$ cat src/rtl/piso_serializer_pkg.sv
// Shared types and helpers for the parallel-in/serial-out serializer.
package piso_serializer_pkg;

  typedef enum logic {
    ST_IDLE  = 1'b0,
    ST_SHIFT = 1'b1
  } state_t;

  // Counter width that never collapses to zero bits (e.g. a count limit of 1).
  function automatic int clog2_min1(input int n);
    return ($clog2(n) < 1) ? 1 : $clog2(n);
  endfunction

endpackage

$ cat src/rtl/piso_serializer_bit_tick_gen.sv
// Per-bit cycle counter: tick marks the final clock a serial bit is held.
module bit_tick_gen
  import piso_serializer_pkg::*;
#(
  parameter int BIT_CYCLES = 1
) (
  input  logic clk,
  input  logic rst,
  input  logic en,
  input  logic clr,
  output logic tick
);

  localparam int CW = clog2_min1(BIT_CYCLES);
  localparam logic [CW-1:0] TERM = CW'(BIT_CYCLES - 1);

  logic [CW-1:0] cyc;

  // With BIT_CYCLES=1 the counter sits at 0 and tick stays high.
  assign tick = (cyc == TERM);

  always_ff @(posedge clk) begin
    if (rst || clr) begin
      cyc <= '0;
    end else if (en) begin
      cyc <= tick ? '0 : cyc + 1'b1;
    end
  end

endmodule

$ cat src/rtl/piso_serializer.sv
// Parallel-in/serial-out stage feeding a SISO chain.
// Handshake: a word transfers on a rising edge where din_valid & din_ready; din_ready never looks at din_valid.
module piso_serializer
  import piso_serializer_pkg::*;
#(
  parameter int   WIDTH      = 8,
  parameter int   BIT_CYCLES = 1,
  parameter bit   MSB_FIRST  = 1'b1,
  parameter logic IDLE_LEVEL = 1'b0
) (
  input  logic             clk,
  input  logic             rst,
  input  logic [WIDTH-1:0] din,
  input  logic             din_valid,
  output logic             din_ready,
  output logic             sout,
  output logic             sout_valid,
  output logic             sof,
  output logic             eof,
  output logic             busy
);

  localparam int IW = clog2_min1(WIDTH);
  localparam logic [IW-1:0] LAST_IDX = IW'(WIDTH - 1);
  localparam logic [IW-1:0] PEN_IDX  = IW'(WIDTH - 2);

  state_t           state;
  logic [WIDTH-1:0] sreg;
  logic [WIDTH-1:0] sreg_shifted;
  logic [IW-1:0]    bit_idx;
  logic             tick;
  logic             last;
  logic             load;

  function automatic logic out_bit(input logic [WIDTH-1:0] w);
    return MSB_FIRST ? w[WIDTH-1] : w[0];
  endfunction

  always_comb begin
    sreg_shifted = '0;
    if (MSB_FIRST) begin
      sreg_shifted = {sreg[WIDTH-2:0], 1'b0};
    end else begin
      sreg_shifted = {1'b0, sreg[WIDTH-1:1]};
    end
  end

  assign busy      = (state == ST_SHIFT);
  assign last      = busy & tick & (bit_idx == LAST_IDX);
  assign din_ready = ~rst & ((state == ST_IDLE) | last);
  assign load      = din_ready & din_valid;

  bit_tick_gen #(
    .BIT_CYCLES(BIT_CYCLES)
  ) u_tick (
    .clk (clk),
    .rst (rst),
    .en  (busy),
    .clr (load),
    .tick(tick)
  );

  // The register always holds the bit currently on sout at its output end.
  always_ff @(posedge clk) begin
    if (rst) begin
      state      <= ST_IDLE;
      sreg       <= '0;
      bit_idx    <= '0;
      sout       <= IDLE_LEVEL;
      sout_valid <= 1'b0;
      sof        <= 1'b0;
      eof        <= 1'b0;
    end else if (load) begin
      state      <= ST_SHIFT;
      sreg       <= din;
      bit_idx    <= '0;
      sout       <= out_bit(din);
      sout_valid <= 1'b1;
      sof        <= 1'b1;
      eof        <= 1'b0;
    end else if (last) begin
      state      <= ST_IDLE;
      sreg       <= '0;
      bit_idx    <= '0;
      sout       <= IDLE_LEVEL;
      sout_valid <= 1'b0;
      sof        <= 1'b0;
      eof        <= 1'b0;
    end else if (busy && tick) begin
      sreg    <= sreg_shifted;
      bit_idx <= bit_idx + 1'b1;
      sout    <= out_bit(sreg_shifted);
      sof     <= 1'b0;
      eof     <= (bit_idx == PEN_IDX);
    end
  end

endmodule

$ cat config.mk
export PLATFORM = ihp-sg13g2
export DESIGN_NAME = piso_serializer
export DESIGN_NICKNAME = d
export VERILOG_FILES = /design/src/rtl/piso_serializer_pkg.sv /design/src/rtl/piso_serializer_bit_tick_gen.sv /design/src/rtl/piso_serializer.sv
export SDC_FILE = /design/constraint.sdc
export NUM_CORES = 1
export LEC_CHECK = 0
export ABC_AREA = 1
export BUFFER_PORTS_ARGS = -buffer_cell sg13g2_buf_2
export CAP_MARGIN = 0
export CORE_UTILIZATION = 30
export CTS_CLUSTER_SIZE = 7
export DETAILED_ROUTE_END_ITERATION = 16
export HOLD_SLACK_MARGIN = 0.02
export PLACE_DENSITY = 0.58
export SLEW_MARGIN = 15
export SYNTH_ARGS = -nofsm -noshare
export SYNTH_HDL_FRONTEND = slang
export SYNTH_SLANG_ARGS = --single-unit
export TNS_END_PERCENT = 1
$ cat constraint.sdc
create_clock -name clk -period 1.4 [get_ports clk]
set_input_delay 0.21 -clock clk [delete_from_list [all_inputs] [get_ports clk]]
set_output_delay 0.21 -clock clk [all_outputs]
set_load 0.005 [all_outputs]
# After elaboration in Yosys (flattened, before gate mapping)
# Cells that the tools add are included.
op_classes:
  n_addsub: 2
  n_eq_ne: 2
  muxes: 12
  bitwise_logic: 8
  reduce_logical: 5
op_table:
  columns: ["cell", "count"]
  rows:
  - ["$mux 7", 3]
  - ["$mux 1", 9]
  - ["$eq 3x3->1 const B", 2]
  - ["$and 1x1->1", 4]
  - ["$add 3x1->3 const B", 1]
  - ["$not 1->1", 3]
  - ["$reduce_bool 3->1", 1]
  - ["$reduce_or 3->1", 1]
  - ["$reduce_bool 2->1", 1]
  - ["$add 1x1->1 const B", 1]
  - ["$logic_and 1x1->1", 1]
  - ["$logic_or 1x1->1", 1]
  - ["$or 1x1->1", 1]
word_totals:
  ff_bits: 15
  out_inout_bits: 6

# Longest topological paths before layout
logic_depth:
  depth_word: 7
  ltp_mapped: 7
  mapped_depth_nobuf: 7

# Hierarchy
# A second synthesis with hierarchy kept.
hier_totals:
  hier_cells: 105
  hier_area_um2: 1446.1
modules_own_cells:
  columns: ["module", "instances", "cells_per_inst", "area_per_inst_um2", "seq_area_each_um2"]
  rows:
  - ["piso_serializer", 1, 103, 1431.6, 685.8]
  - ["bit_tick_gen", 1, 2, 14.5, 0.0]

# Least setup slack after synthesis
# OpenSTA, ideal clock, no wires.
synth_path:
  path_type: "register to register"
  start: "register state (netlist: busy)"
  end: "register bit_idx[0]"
  t_arrival_ns: 0.676
  t_required_ns: 1.266
  setup_slack_ns: 0.591
  stages_incl_launch_ff: 5
  path_buffers: 0
  period_less_slack_ns: 0.809
  cell_sequence: "dfrbpq_1 nand2_2 nand3_1 nand3_1 nor3_1"
synth_via:
  elab_chain_cells: 6
  word_cells_on_any_way: 8
  classes_between: "bitwise: 6; reduce/logical: 2"
synth_rtl:
  columns: ["element", "line_no", "source"]
  rows:
  - ["start, declared", "piso_serializer.sv:27", "state_t state;"]
  - ["start signal, assigned", "piso_serializer.sv:66", "state <= ST_IDLE;"]
  - ["start signal, assigned", "piso_serializer.sv:74", "state <= ST_SHIFT;"]
  - ["start signal, assigned", "piso_serializer.sv:82", "state <= ST_IDLE;"]
  - ["$and 1x1->1 (2 in series)", "piso_serializer.sv:49", "assign last = busy & tick & (bit_idx == LAST_IDX);"]
  - ["$or 1x1->1", "piso_serializer.sv:50", "assign din_ready = ~rst & ((state == ST_IDLE) | last);"]
  - ["$and 1x1->1", "piso_serializer.sv:50", null]
  - ["$and 1x1->1", "piso_serializer.sv:51", "assign load = din_ready & din_valid;"]
  - ["$reduce_or 3->1 (no line)", null, null]
  - ["end signal, assigned", "piso_serializer.sv:91", "bit_idx <= bit_idx + 1'b1;"]
  - ["end, declared", "piso_serializer.sv:30", "logic [IW-1:0] bit_idx;"]
# Several ways; a longest one is shown, not always the timed one.
# A chain may end at the register's enable or synchronous reset.

# Worst setup path in the final report
layout_path:
  start: "register state (netlist: busy)"
  end: "output din_ready"
layout_via:
  elab_chain_cells: 4
  word_cells_on_any_way: 5
  classes_between: "bitwise: 5"
layout_rtl:
  columns: ["element", "line_no", "source"]
  rows:
  - ["$and 1x1->1 (2 in series)", "piso_serializer.sv:49", null]
  - ["$or 1x1->1 (*)", "piso_serializer.sv:50", null]
  - ["$and 1x1->1 (*)", "piso_serializer.sv:50", null]
  - ["end, declared", "piso_serializer.sv:15", "output logic din_ready,"]
# Every way passes the cells marked *; elsewhere a longest branch is shown, timed or not.

==> results.txt <==
status = completed
Comb pwr share = 9.8%
First DRT Iteration DRCs = 77
tap cells = 0
RSZ-0062 raised after global routing = false
core area = 4226 µm²
GRT overflow = 0
CTS clock-pin slew for the worst setup and hold paths = 80 ps
Final min period = 1056 ps
initial antenna violation count = 0
top post-synthesis cells by area = dfrbpq_1, nand2_1, nor2b_1, nand4_1, nand3_1
dpl ws = 466.7 ps
antenna-violating nets left = 0
Final WS setup = 344.2 ps
HPWL after detailed placement = 1.766 mm
Die ar. = 10240 µm²
PortBufs = 16
skew final = 0.7459 ps
non-filler cells, final = 123
setup TNS = 0 ps
global-route wire length before repair = 3.729 mm
# rows = 17
post-CTS setup buffers = 0
area delta synth->final = 21.10%
Post-layout nets = 136
Avg Inst Size Synth = 14.78 µm²
DRC = 0
# resized after CTS = 0
Post-Route WL = 2.219 mm
Switching Share = 16.90%
drt wl/cell = 18.04 µm
register area = 685.8 µm²
Worst EP required = 1190 ps
Initial Utilization = 31.13%
leakage = 165.4 nW
Final Hold Slack = 176.2 ps
placed cells = 120
Die Y-Extent = 101.2 µm
CTS Buf Count = 3
critical path fanouts, max = 8
CTS Hold Bufs = 0
n_diodes = 0
Worst Hold Class = in2reg
pin count of the biggest net entering global routing = 9
post-synth top area share = 52.14%
Slew @ Worst Pin = 195.8 ps
Core Util, Final = 37.70%
Slew Limit Fails = 0
Sink Count = 14
clock share of power = 16.1%
Netlist cell types = 17
Max-slew headroom = 92.19%
fin crit share = 75.41%
deepest clock path buffer count = 2
Worst setup SP type = register
Max IR drop VDD = 17700 µV
final hold vios = 0
largest area contributor in the synthesized netlist = dfrbpq_1
CTS H-tree lvls = 1
cell area after layout = 1593 µm²
Gate Count Post-Synth = 89
Net Switching = 0.1296 mW
pins over their fanout limit = 0
post-synthesis register bit count = 14
power share of the sequential group = 74.1%
gr usage total = 3.280%
Int Power = 0.6369 mW
Seq/Total Area, Yosys = 52.14%
worst skew pair latency = 170 ps
Die Wd = 101.2 µm
TritonCTS clock tree = built
synthesized area = 1315 µm²
Root Buffer = buf_2
pwr dens = 481.3 nW/µm²
Placer Congestion = 0.4863
critical path class = reg2out
fmax = 947.2 MHz
drt via density = 4.935
vias = 607
layout cell share with drive strength beyond 1 = 19.51%
# setup viols final = 0
multi-input combinational cell area = 566.1 µm²
CP Data Arrival Time = 850 ps
Warnings, synthesis = 1
Fillers = 296
number of global-route vias before repair = 654
Tot Pwr = 0.7667 mW
Worst setup EP type = output pin
Max-cap violations = 0
Pre-Repair DR Iteration Count = 3
I/O pins = 17
area post-placement = 1566 µm²
-- routing by layer --
layer | share of wire, % | vias up | global-route usage, % | routed length [µm]
Metal1 | - | 353 | - | -
Metal2 | 55 | 252 | 7.892 | 1219
Metal3 | 45 | 2 | 5.461 | 991
Metal4 | 0.36 | 0 | 0.09452 | 8
Metal5 | 0 | - | 0 | 0
-- cell families (layout without fill, tap and decap cells) --
group                  Yosys count  after routing  share of synthesized area [%]
buffers and inverters            8             29                          4.276
other                            1             14                         0.5517
AO/OA/AOI/OAI                    5              5                          3.862
AND/OR/NAND/NOR                 61             61                          39.17
flip-flops                      14             14                          52.14
-- worst max-delay path, cell delays in order (launching register included) --
cell      delay [ps]
dfrbpq_1         300
nand2_2          130
inv_2            110
nor2_2            50
buf_2             80
-- placed cells by master, fill, tap and decap left out --
| master | n |
|---|---|
| nand2_2 | 1 |
| nand2_1 | 25 |
| a21oi_1 | 3 |
| nor2_2 | 1 |
| o21ai_1 | 1 |
| nand3_1 | 5 |
| nor3_1 | 3 |
| nor2b_1 | 14 |
| buf_1 | 5 |
| buf_2 | 19 |
| a21oi_2 | 1 |
| nor2_1 | 5 |
| inv_2 | 2 |
| nand4_1 | 7 |
| inv_1 | 3 |
| dfrbpq_1 | 14 |
| tiehi | 14 |
-- final cells by class --
cell class	instances	share of cell area, %
repair buffers	21	11.39
multi-input cells	66	35.54
tie cells	14	6.378
inverters	5	1.936
flip-flops and latches	14	43.05
clock buffers	3	1.708
-- Yosys cell counts --
cell type  number
dfrbpq_1       14
nor2b_1        14
nor2_1          5
buf_2           2
inv_2           2
nand2_1        25
nand3_1         5
nor3_1          3
a21oi_1         3
tiehi           1
inv_1           3
buf_1           1
o21ai_1         1
nor2_2          1
a21oi_2         1
nand4_1         7
nand2_2         1
-- sequential cells by signal, indices dropped and copies added (netlist names) --
register,cells
bit_idx,3
busy,1
eof,1
sof,1
sout,1
sreg,7
-- path summary, 6_finish.rpt --
check                                 from   endpoint  slack (ps)  depth (start not counted)
worst min register to register     sreg[0]    sreg[0]         330                          2
worst max-delay path                  busy  din_ready         340                          4
worst max register to register  bit_idx[1]    sreg[5]         480                          7
worst min-delay path                   rst       busy         180                          2
-- power by group through the flow --
stage	sequential, mW	clock (mW)	combinational (mW)
detailed placement	0.580	0	0.0756
CTS	0.568	0.130	0.0759
finish	0.568	0.123	0.0753
floorplan	0.578	0	0.0462
global placement	0.580	0	0.0750
global route	0.567	0.144	0.0863
Note: power is estimated with default switching activity, not from simulation.
